`src/rtl/stopwatch_pkg.sv`:
```
// Shared constants and helpers for the stopwatch_ms BCD stopwatch.
package stopwatch_pkg;

  localparam int BCD_W = 4;
  localparam logic [3:0] BCD_MAX = 4'd9;

  // Saturate a non-decimal nibble to 9 so the cascade only ever sees legal digits.
  function automatic logic [3:0] bcdClamp(input logic [3:0] digit);
    logic [3:0] res;
    if (digit > BCD_MAX) res = BCD_MAX;
    else                 res = digit;
    return res;
  endfunction

  function automatic int prescWidth(input int div);
    return $clog2(div);
  endfunction

endpackage

```
`src/rtl/stopwatch_ms_tick_gen.sv`:
```
// tick_gen: enabled modulo-DIV prescaler with synchronous zero; tick is a registered wrap pulse.
module tick_gen
  import stopwatch_pkg::*;
#(
  parameter int DIV = 10
) (
  input  logic clkIn,
  input  logic resetN,
  input  logic en,
  input  logic zero,
  output logic tick
);

  localparam int CW = prescWidth(DIV);
  localparam logic [CW-1:0] LAST = CW'(DIV - 1);

  logic [CW-1:0] cnt_r;
  logic          tick_r;

  // Prescaler count and wrap pulse; holds while disabled so the sub-tick phase survives a pause.
  always_ff @(posedge clkIn or negedge resetN) begin
    if (!resetN) begin
      cnt_r  <= '0;
      tick_r <= 1'b0;
    end else if (zero) begin
      cnt_r  <= '0;
      tick_r <= 1'b0;
    end else if (en) begin
      if (cnt_r == LAST) begin
        cnt_r  <= '0;
        tick_r <= 1'b1;
      end else begin
        cnt_r  <= cnt_r + CW'(1);
        tick_r <= 1'b0;
      end
    end else begin
      tick_r <= 1'b0;
    end
  end

  assign tick = tick_r;

endmodule

```
`src/rtl/stopwatch_ms.sv`:
```
// stopwatch_ms: prescaled NUM_DIGITS-wide BCD stopwatch with start/stop/clear, load and up/down.
// Define STOPWATCH_LAP_EN to add the lap input and the lapOut capture register.
module stopwatch_ms
  import stopwatch_pkg::*;
#(
  parameter int CLK_HZ     = 50000000,
  parameter int TICK_HZ    = 1000,
  parameter int NUM_DIGITS = 6
) (
  input  logic                        clkIn,
  input  logic                        resetN,
  input  logic                        start,
  input  logic                        stop,
  input  logic                        clear,
  input  logic                        countDown,
  input  logic                        loadEn,
  input  logic [BCD_W*NUM_DIGITS-1:0] loadVal,
  output logic [BCD_W*NUM_DIGITS-1:0] timeOut,
  output logic                        running,
  output logic                        tick,
  output logic                        done
`ifdef STOPWATCH_LAP_EN
  ,
  input  logic                        lap,
  output logic [BCD_W*NUM_DIGITS-1:0] lapOut
`endif
);

  localparam int DIV = CLK_HZ / TICK_HZ;
  localparam int W   = BCD_W * NUM_DIGITS;

  if ((CLK_HZ % TICK_HZ) != 0 || DIV < 2) begin : gBadDiv
    $error("stopwatch_ms: CLK_HZ/TICK_HZ must be an integer >= 2");
  end
  if (NUM_DIGITS < 1 || NUM_DIGITS > 8) begin : gBadDigits
    $error("stopwatch_ms: NUM_DIGITS must be in 1..8");
  end

  logic [W-1:0] timeOut_r, timeNext_s, incVal_s, decVal_s, loadClamp_s;
  logic         running_r, runNext_s, done_r, doneNext_s;
  logic         incWrap_s, isZero_s, tick_s;

  tick_gen #(.DIV(DIV)) uTickGen (
    .clkIn  (clkIn),
    .resetN (resetN),
    .en     (running_r),
    .zero   (clear | loadEn),
    .tick   (tick_s)
  );

  // Full-width BCD increment/decrement ripple plus the clamped load value.
  always_comb begin
    logic       carry;
    logic       borrow;
    logic [3:0] d;
    incVal_s    = '0;
    decVal_s    = '0;
    loadClamp_s = '0;
    carry       = 1'b1;
    borrow      = 1'b1;
    d           = 4'd0;
    for (int i = 0; i < NUM_DIGITS; i++) begin
      d = timeOut_r[i*BCD_W +: BCD_W];
      if (carry) begin
        if (d == BCD_MAX) begin
          incVal_s[i*BCD_W +: BCD_W] = 4'd0;
        end else begin
          incVal_s[i*BCD_W +: BCD_W] = d + 4'd1;
          carry = 1'b0;
        end
      end else begin
        incVal_s[i*BCD_W +: BCD_W] = d;
      end
      if (borrow) begin
        if (d == 4'd0) begin
          decVal_s[i*BCD_W +: BCD_W] = BCD_MAX;
        end else begin
          decVal_s[i*BCD_W +: BCD_W] = d - 4'd1;
          borrow = 1'b0;
        end
      end else begin
        decVal_s[i*BCD_W +: BCD_W] = d;
      end
      loadClamp_s[i*BCD_W +: BCD_W] = bcdClamp(loadVal[i*BCD_W +: BCD_W]);
    end
    incWrap_s = carry;
    isZero_s  = (timeOut_r == '0);
  end

  // Control priority clear > loadEn > stop > start; a tick is applied only when neither clear nor load is active.
  always_comb begin
    timeNext_s = timeOut_r;
    runNext_s  = running_r;
    doneNext_s = 1'b0;
    if (clear) begin
      timeNext_s = '0;
    end else if (loadEn) begin
      timeNext_s = loadClamp_s;
    end else begin
      if (stop) begin
        runNext_s = 1'b0;
      end else if (start && !(countDown && isZero_s)) begin
        runNext_s = 1'b1;
      end else begin
        runNext_s = running_r;
      end
      if (tick_s) begin
        if (!countDown) begin
          timeNext_s = incVal_s;
          doneNext_s = incWrap_s;
        end else if (isZero_s) begin
          runNext_s = 1'b0;
        end else begin
          timeNext_s = decVal_s;
          if (decVal_s == '0) begin
            doneNext_s = 1'b1;
            runNext_s  = 1'b0;
          end else begin
            doneNext_s = 1'b0;
          end
        end
      end else begin
        timeNext_s = timeOut_r;
      end
    end
  end

  // Count, run flag and terminal pulse registers.
  always_ff @(posedge clkIn or negedge resetN) begin
    if (!resetN) begin
      timeOut_r <= '0;
      running_r <= 1'b0;
      done_r    <= 1'b0;
    end else begin
      timeOut_r <= timeNext_s;
      running_r <= runNext_s;
      done_r    <= doneNext_s;
    end
  end

  assign timeOut = timeOut_r;
  assign running = running_r;
  assign tick    = tick_s;
  assign done    = done_r;

`ifdef STOPWATCH_LAP_EN
  logic [W-1:0] lapOut_r;

  // Lap capture takes the pre-update count so a coincident tick is not reflected.
  always_ff @(posedge clkIn or negedge resetN) begin
    if (!resetN) begin
      lapOut_r <= '0;
    end else if (clear) begin
      lapOut_r <= '0;
    end else if (lap) begin
      lapOut_r <= timeOut_r;
    end else begin
      lapOut_r <= lapOut_r;
    end
  end

  assign lapOut = lapOut_r;
`endif

endmodule
```
`config.mk`:
```
export PLATFORM = ihp-sg13g2
export DESIGN_NAME = stopwatch_ms
export DESIGN_NICKNAME = d
export VERILOG_FILES = /design/src/rtl/stopwatch_pkg.sv /design/src/rtl/stopwatch_ms_tick_gen.sv /design/src/rtl/stopwatch_ms.sv
export SDC_FILE = /design/constraint.sdc
export NUM_CORES = 1
export LEC_CHECK = 0
export BUFFER_PORTS_ARGS = -buffer_cell sg13g2_buf_2
export CORE_MARGIN = 35
export CORE_UTILIZATION = 64
export CTS_BUF_LIST = sg13g2_buf_16
export DETAILED_ROUTE_END_ITERATION = 8
export PLACE_DENSITY_LB_ADDON = 0.25
export SKIP_CTS_REPAIR_TIMING = 1
export SLEW_MARGIN = 40
export SYNTH_ARGS = -nofsm -noshare
export SYNTH_HDL_FRONTEND = slang
export SYNTH_SLANG_ARGS = --single-unit
```
`constraint.sdc`:
```
create_clock -name clkIn -period 4.2 [get_ports clkIn]
set_input_delay 0.42 -clock clkIn [delete_from_list [all_inputs] [get_ports clkIn]]
set_output_delay 0.42 -clock clkIn [all_outputs]
set_load 0.005 [all_outputs]
```
==> results of run 1 <==
-- where the power goes --
group | internal (mW) | switching (mW) | total (mW)
logic | 0.0735 | 0.114 | 0.187
clock network | 0.314 | 0.131 | 0.445
registers | 0.579 | 0.0200 | 0.599
total | 0.967 | 0.264 | 1.23
-- layer usage --
metal   part of all wire, %  track usage, %  vias up
Metal5               0.0064               0        -
Metal4                  4.8           0.167        2
Metal3                   45            11.5      152
Metal2                   50            17.7     1789
Metal1                    -               -     1937
-- worst register-to-register path: stages, from the launching register on --
cell and delay [ns]:
dfrbpq_1 0.21, or4_1 0.30, nand2b_1 0.26, nor4_2 0.29
nand2b_1 0.22, o21ai_1 0.21, nand4_1 0.09, and3_1 0.13
-- area by class of cell --
| cell class | count | area share (%) |
|---|---|---|
| Sequential cell | 43 | 28.6 |
| Inverter | 20 | 1.48 |
| Multi-Input combinational cell | 400 | 52.9 |
| Timing Repair Buffer | 98 | 11.1 |
| Clock buffer | 9 | 5.55 |
| Clock inverter | 5 | 0.370 |
-- flip-flops by register name, summed over array words and instances, names as in the netlist --
| register | flops |
|---|---|
| done | 1 |
| running | 1 |
| timeOut | 24 |
| uTickGen.cnt_r | 16 |
| uTickGen.tick | 1 |
-- through the flow --
| stage | power (mW) | cell area (µm²) | setup slack [ns] |
|---|---|---|---|
| final | 1.23 | 7350 | 2.37 |
| after global routing | 1.27 | 7350 | 2.29 |
| after CTS | 1.23 | 7350 | 2.42 |
| after detailed placement | 0.786 | 6920 | 2.29 |
| after global placement | 0.782 | 6920 | 2.35 |
| after floorplan | 0.737 | 6670 | 2.76 |
-- Yosys cell counts, types with 8 or more instances --
library cell  count
buf_4            11
a22oi_1          11
a21oi_1          29
a221oi_1         14
nand4_1           9
buf_2            12
nand2_1          41
inv_1            20
a21o_1            8
nor2_1           82
nor4_1           15
nand2b_1         17
buf_1            19
dfrbpq_1         43
nor3_1           18
nand3_1          17
nor2b_1          13
xnor2_1           9
o21ai_1          61
-- cell families after synthesis --
group | Yosys count | synth area share, %
AOI/OAI and AO/OA | 126 | 19.2
buffers and inverters | 68 | 10.2
DFF | 43 | 31.6
xor gates and xnor gates | 16 | 3.48
and+or+nand+nor | 253 | 34.2
muxes | 5 | 1.36
-- final timing paths --
kind,end,slack [ns],depth (start not counted)
setup / recovery,timeOut[8],2.37,7
min in group asynchronous,timeOut[22],0.44,1
hold / removal,uTickGen.cnt_r[13],0.34,2
max in group asynchronous,running,3.20,3
setup reg to reg,timeOut[8],2.37,7
hold reg to reg,uTickGen.cnt_r[13],0.34,2
==> impl_metrics.csv, run 1 <==
group,metric,value,unit
routing,route.metal4.wl,758,µm
placement,dp_hpwl,12.7,mm
clocking,clkSlewWorstSetupHoldPaths,0.02,ns
setup_path,crit_start,"timeOut[1]",
global_route,grt_pass1_vias,3753,
cells_and_area,diodes,0,
setup_path,cp-start-kind,"flip-flop",
yosys,netlist.top_cell.by_area,"dfrbpq_1",
routing,wire_per_inst,27.4,µm
yosys,yosysWarnings,1,
cells_and_area,mostFrequentLayoutCells,"nor2_1, o21ai_1, buf_2",
cells_and_area,final.fill_count,490,
sta,maxSlewHeadroom,78.9,%
sta,holdWs,0.337,ns
clocking,cts_made_buffers,9,
clocking,h-tree-depth,3,
routing,vias,3880,
placement,io_buffers,57,
cells_and_area,final_common_cell,"nor2_1",
die,initial_core_util,66.7,%
global_route,grt-ovfl-total,0,
die,ioPinCount,58,
clocking,clockBufferDepth,2,
routing,routed_via_density,6.75,
min_path,hold_start,"uTickGen.cnt_r[13]",
cells_and_area,area_delta_synth_final,10.2,%
setup_path,cpPeakStageDelay,0.30,ns
yosys,syn_inst,511,
power_and_ir_drop,p_per_area,167,nW/µm²
sta,min_period,1.83,ns
cells_and_area,seq_area,2110,µm²
setup_path,crit_buf_inv,0,
sta,fmax,546,MHz
setup_path,crit_type,"reg2reg",
power_and_ir_drop,leakage,206,nW
sta,setup_tns,0,ns
setup_path,critPathSlowestCell,"or4_1",
job,timing.max_cap.violations,0,
global_route,antenna_found_initial,0,
clocking,clock-sinks,43,
global_route,grt_max_degree,9,
routing,first_pass_iters,4,
clocking,insertion_delay,0.16,ns
yosys,ys_seq_area_share,31.6,%
status,status,"completed",
die,core_area,10000,µm²
global_route,grt_usage,7.16,%
cells_and_area,final_cells,575,
sta,final-setup-viol-count,0,
sta,hold_viol_final,0,
global_route,grt_pass1_wl,24.4,mm
setup_path,path_delay_family,"simple AND/OR/NAND/NOR gates",
yosys,ys_types,36,
sta,finalCritPeriodShare,43.6,%
yosys,synth_top_area_share,31.6,%
yosys,synth_area,6670,µm²
die,chipHeight,172,µm
die,die_w,172,µm
routing,wl_metal2,7.82,mm
placement,dpl.cell_count,561,
routing,drt_iter0_markers,373,
die,nWellTaps,0,
setup_path,cp_max_fo,8,
setup_path,cp_data_required_time,4.24,ns
yosys,ys_ff_latch,43,
yosys,synth_fp_nets,542,
cells_and_area,nNetsFinal,603,
placement,gp_congestion,0.520,
sta,drv_fanout,0,
sta,clock_skew,0.00174,ns
cells_and_area,final_util,73.5,%
setup_path,r2r_start,"timeOut[1]",
min_path,holdCritPathClass,"reg2reg",
routing,drc_errors,0,
yosys,syn_area_per_cell,13.1,µm²
sta,slew_violations,0,
power_and_ir_drop,vdd_drop_max,1.72,mV
sta,worst_slew_pin_slew,0.529,ns
clocking,cts_tree,"done",
die,die_area,29600,µm²
yosys,synthTopCellsByArea,"dfrbpq_1, nor2_1, o21ai_1",
cells_and_area,drive_above_1_share,13.6,%
routing,route.metal3.wl,7.16,mm
clocking,root_buffer,"buf_16",
sta,rsz0062_at_grt,"false",
setup_path,cpMostUsedCell,"nand2b_1",
die,num_rows,26,
setup_path,cp-end-kind,"flip-flop",
routing,ant_nets,0,
setup_path,arrival,1.87,ns
routing,routed_wl,15.7,mm
cells_and_area,multi_input_comb_area,3890,µm²
setup_path,path_cells,"or4_1 -> nand2b_1 -> nor4_2 -> nand2b_1 -> o21ai_1 -> nand4_1 -> and3_1",
yosys,synthFlopType,"dfrbpq_1",
Power figures use the tool's default switching activity.
==> run 2: changes to the inputs <==
CORE_UTILIZATION = 59   (was 64)
clock period = 1.8 ns   (was 4.2 ns; I/O delays follow)
==> impl_metrics.csv, run 2 (synthesis results as in run 1) <==
group,metric,value,unit
status,status,"completed",
setup_path,crit_type,"reg2reg",
min_path,hold_start,"stop",
cells_and_area,nNetsFinal,613,
cells_and_area,final_common_cell,"nor2_1",
setup_path,cp_data_required_time,1.85,ns
sta,maxSlewHeadroom,85.4,%
global_route,grt_busiest_layer,"Metal2",
clocking,clock-sinks,43,
die,die_area,31100,µm²
power_and_ir_drop,vdd_drop_max,6.32,mV
die,core_area,10800,µm²
clocking,clkSlewWorstSetupHoldPaths,0.02,ns
sta,hold_viol_final,0,
sta,finalCritPeriodShare,94.2,%
power_and_ir_drop,p_per_area,391,nW/µm²
global_route,grt_util_metal2,17.5,%
sta,rsz0062_at_grt,"false",
clocking,root_buffer,"buf_16",
power_and_ir_drop,pwr-share-clk,36.5,%
power_and_ir_drop,netSwitchingPower,0.640,mW
global_route,antenna_found_initial,0,
sta,drv_fanout,0,
setup_path,crit_start,"timeOut[6]",
cells_and_area,multi_input_comb_area,3890,µm²
sta,final-setup-viol-count,0,
routing,vias,3947,
routing,wire_per_inst,27.9,µm
global_route,grt-ovfl-total,0,
power_and_ir_drop,leakage,249,nW
routing,routed_wl,16.3,mm
setup_path,critPathSlowestCell,"or4_1",
global_route,use_metal3,10.7,%
placement,io_buffers,57,
clocking,insertion_delay,0.16,ns
global_route,grt_usage,6.91,%
cells_and_area,diodes,0,
clocking,clockBufferDepth,2,
cells_and_area,final.fill_count,570,
cells_and_area,mostFrequentLayoutCells,"nor2_1, o21ai_1, buf_2",
power_and_ir_drop,power,2.91,mW
setup_path,arrival,1.74,ns
global_route,use_metal4,0.141,%
cells_and_area,largest_reg_flops,24,
die,chipHeight,176,µm
placement,dp_hpwl,13.0,mm
sta,slew_violations,0,
routing,drc_errors,0,
setup_path,cp-end-kind,"flip-flop",
cells_and_area,drive_above_1_share,13.3,%
placement,gp_congestion,0.510,
clocking,cts_made_buffers,9,
die,die_w,176,µm
setup_path,path_delay_family,"simple AND/OR/NAND/NOR gates",
cells_and_area,area_delta_synth_final,11.3,%
clocking,cts_tree,"done",
setup_path,path_cells,"nor2_1 -> nand3_1 -> buf_1 -> or4_1 -> and2_1 -> nor4_1 -> nor2b_1 -> a21o_1",
power_and_ir_drop,seqPwrFrac,47.7,%
routing,first_pass_iters,4,
routing,drt_iter0_markers,412,
setup_path,cp-start-kind,"flip-flop",
sta,clock_skew,0.00279,ns
setup_path,crit_buf_inv,1,
routing,ant_nets,0,
setup_path,cpPeakStageDelay,0.29,ns
sta,holdWs,0.162,ns
min_path,holdCritPathClass,"in2reg",
routing,routed_via_density,6.75,
die,ioPinCount,58,
clocking,h-tree-depth,3,
sta,fmax,590,MHz
power_and_ir_drop,combPwrFrac,15.8,%
die,num_rows,27,
global_route,grt_pass1_wl,25.1,mm
cells_and_area,seq_area,2110,µm²
sta,setup_tns,0,ns
sta,min_period,1.69,ns
setup_path,r2r_start,"timeOut[6]",
job,timing.max_cap.violations,0,
global_route,grt_pass1_vias,3788,
power_and_ir_drop,p_int,2.26,mW
setup_path,cp_max_fo,8,
sta,worst_slew_pin_slew,0.366,ns
die,initial_core_util,61.6,%
global_route,grt_max_degree,9,
power_and_ir_drop,switching_share,22.0,%
die,nWellTaps,0,
==> run 2: cell count changes in the layout (fill, tap and decap cells not counted) <==
cell   delta
buf_1    +10
==> run 2: path summary, 6_finish.rpt <==
path / to / slack, ns / cells after the start
setup / recovery: timeOut[19] / 0.11 / 8
hold / removal: running / 0.16 / 2
setup reg to reg: timeOut[19] / 0.11 / 8
hold reg to reg: uTickGen.cnt_r[15] / 0.33 / 2
max in group asynchronous: timeOut[11] / 1.03 / 3
min in group asynchronous: timeOut[22] / 0.26 / 1
==> run 2: power groups by stage <==
stage	sequential [mW]	combinational [mW]	clock [mW]
after floorplan	1.38	0.339	0
after global placement	1.39	0.442	0
after detailed placement	1.40	0.451	0
after CTS	1.39	0.455	1.07
after global routing	1.39	0.503	1.11
final	1.39	0.459	1.06
==> run 2: layout make-up <==
cell class / count / area share [%]
multi-input cells: 400 / 52.4
flip-flops and latches: 43 / 28.4
repair buffers: 108 / 11.9
clock buffers: 9 / 5.50
inverters: 20 / 1.47
clock inverters: 5 / 0.366
==> run 2: metrics by stage <==
stage               instances  area (µm²)  utilization (%)  worst slack, ns
floorplan                 511        6670                -            0.357
global placement          571        6990             64.6            0.204
detailed placement        571        6990             64.6            0.179
CTS                       585        7430             68.6            0.158
global route              585        7430             68.6           0.0216
finish                    585        7430             68.6            0.105
==> run 2: metal layers <==
metal / part of all wire (%) / routed length [µm] / up-vias
Metal1: - / - / 1969
Metal2: 50 / 8220 / 1804
Metal3: 44 / 7250 / 174
Metal4: 5.2 / 856 / 0
Metal5: 0 / 0 / -
==> run 3: changes to the inputs <==
BUFFER_PORTS_ARGS = -buffer_cell sg13g2_buf_1   (was -buffer_cell sg13g2_buf_2)
CORE_UTILIZATION = 41   (was 59)
==> impl_metrics.csv, run 3 (synthesis results as in run 1) <==
group,metric,value,unit
power_and_ir_drop,leakage,554,nW
setup_path,cp_max_fo,8,
cells_and_area,largest_reg_flops,24,
sta,worst_slew_pin_slew,0.339,ns
global_route,antenna_found_initial,0,
routing,wire_per_inst,28.3,µm
die,num_rows,33,
cells_and_area,diodes,0,
die,core_area,15900,µm²
sta,fmax,599,MHz
min_path,holdCritPathClass,"in2reg",
setup_path,cp-start-kind,"flip-flop",
setup_path,cpPeakStageDelay,0.24,ns
cells_and_area,area_delta_synth_final,10.5,%
setup_path,r2r_start,"timeOut[6]",
placement,gp_congestion,0.510,
clocking,insertion_delay,0.16,ns
setup_path,path_cells,"nor2_1 -> nand3_1 -> buf_1 -> nor4_2 -> nand2b_1 -> o21ai_1 -> nand4_1 -> and3_1",
routing,first_pass_iters,4,
sta,slew_violations,0,
global_route,grt_pass1_wl,26.0,mm
cells_and_area,nNetsFinal,620,
placement,io_buffers,57,
job,timing.max_cap.violations,0,
cells_and_area,multi_input_comb_area,3890,µm²
sta,min_period,1.67,ns
setup_path,cp_data_required_time,1.85,ns
cells_and_area,seq_area,2110,µm²
clocking,clkSlewWorstSetupHoldPaths,0.02,ns
clocking,h-tree-depth,3,
status,status,"completed",
global_route,grt_usage,5.70,%
placement,dp_hpwl,13.6,mm
cells_and_area,final.fill_count,1018,
die,chipHeight,198,µm
routing,drt_iter0_markers,283,
sta,setup_tns,0,ns
cells_and_area,final_common_cell,"buf_1",
sta,drv_fanout,0,
power_and_ir_drop,power,2.89,mW
global_route,grt-ovfl-total,0,
die,initial_core_util,42.1,%
clocking,clockBufferDepth,2,
cells_and_area,mostFrequentLayoutCells,"buf_1, nor2_1, o21ai_1",
clocking,root_buffer,"buf_16",
clocking,cts_made_buffers,9,
cells_and_area,drive_above_1_share,3.72,%
setup_path,critPathSlowestCell,"dfrbpq_1",
sta,rsz0062_at_grt,"false",
global_route,grt_pass1_vias,3805,
sta,hold_viol_final,0,
power_and_ir_drop,p_per_area,392,nW/µm²
routing,routed_wl,16.7,mm
setup_path,crit_start,"timeOut[6]",
clocking,clock-sinks,43,
routing,route.metal4.wl,789,µm
setup_path,crit_buf_inv,1,
die,ioPinCount,58,
die,nWellTaps,0,
setup_path,path_delay_family,"simple AND/OR/NAND/NOR gates",
min_path,hold_start,"stop",
routing,vias,3877,
setup_path,cp-end-kind,"flip-flop",
die,die_area,39000,µm²
routing,ant_nets,0,
setup_path,crit_type,"reg2reg",
routing,routed_via_density,6.55,
sta,final-setup-viol-count,0,
clocking,cts_tree,"done",
routing,wl_metal2,8.54,mm
sta,finalCritPeriodShare,92.7,%
global_route,grt_max_degree,9,
die,die_w,198,µm
sta,maxSlewHeadroom,86.5,%
power_and_ir_drop,vdd_drop_max,13.1,mV
routing,route.metal3.wl,7.40,mm
sta,clock_skew,0.00365,ns
cells_and_area,final_util,46.5,%
setup_path,arrival,1.71,ns
routing,drc_errors,0,
[run 3: metal layers]
layer | vias up | track usage (%) | share of wire, %
Metal1 | 1979 | - | -
Metal2 | 1765 | 14.3 | 51
Metal3 | 131 | 9.01 | 44
Metal4 | 2 | 0.0669 | 4.7
Metal5 | - | 0 | 0.096
[run 3: layout make-up]
class	instances	share of cell area, %
multi-input cells	400	52.7
clock inverters	5	0.369
repair buffers	115	11.3
flip-flops and latches	43	28.6
clock buffers	9	5.54
inverters	20	1.48
[run 3: path summary, 6_finish.rpt]
check	to	depth (start not counted)	slack, ns
worst max register to register	timeOut[8]	8	0.13
max in group asynchronous	uTickGen.cnt_r[4]	3	1.01
worst min-delay path	running	2	0.19
worst max-delay path	timeOut[8]	8	0.13
worst min register to register	uTickGen.cnt_r[15]	2	0.32
min in group asynchronous	timeOut[5]	1	0.32
[run 3: power breakdown]
group	internal, mW	total [mW]	switching (mW)
combinational	0.167	0.445	0.278
sequential	1.35	1.39	0.0402
clock	0.734	1.05	0.320
[run 3: per-stage QoR]
step	hold WS (ns)	instances	worst slack (ns)	cell area, µm²
after floorplan	0.261	511	0.357	6670
after global placement	0.307	576	0.153	6930
after detailed placement	0.316	576	0.0964	6930
after CTS	0.178	590	0.0749	7360
after global routing	0.190	592	0.0169	7380
final	0.194	592	0.132	7380
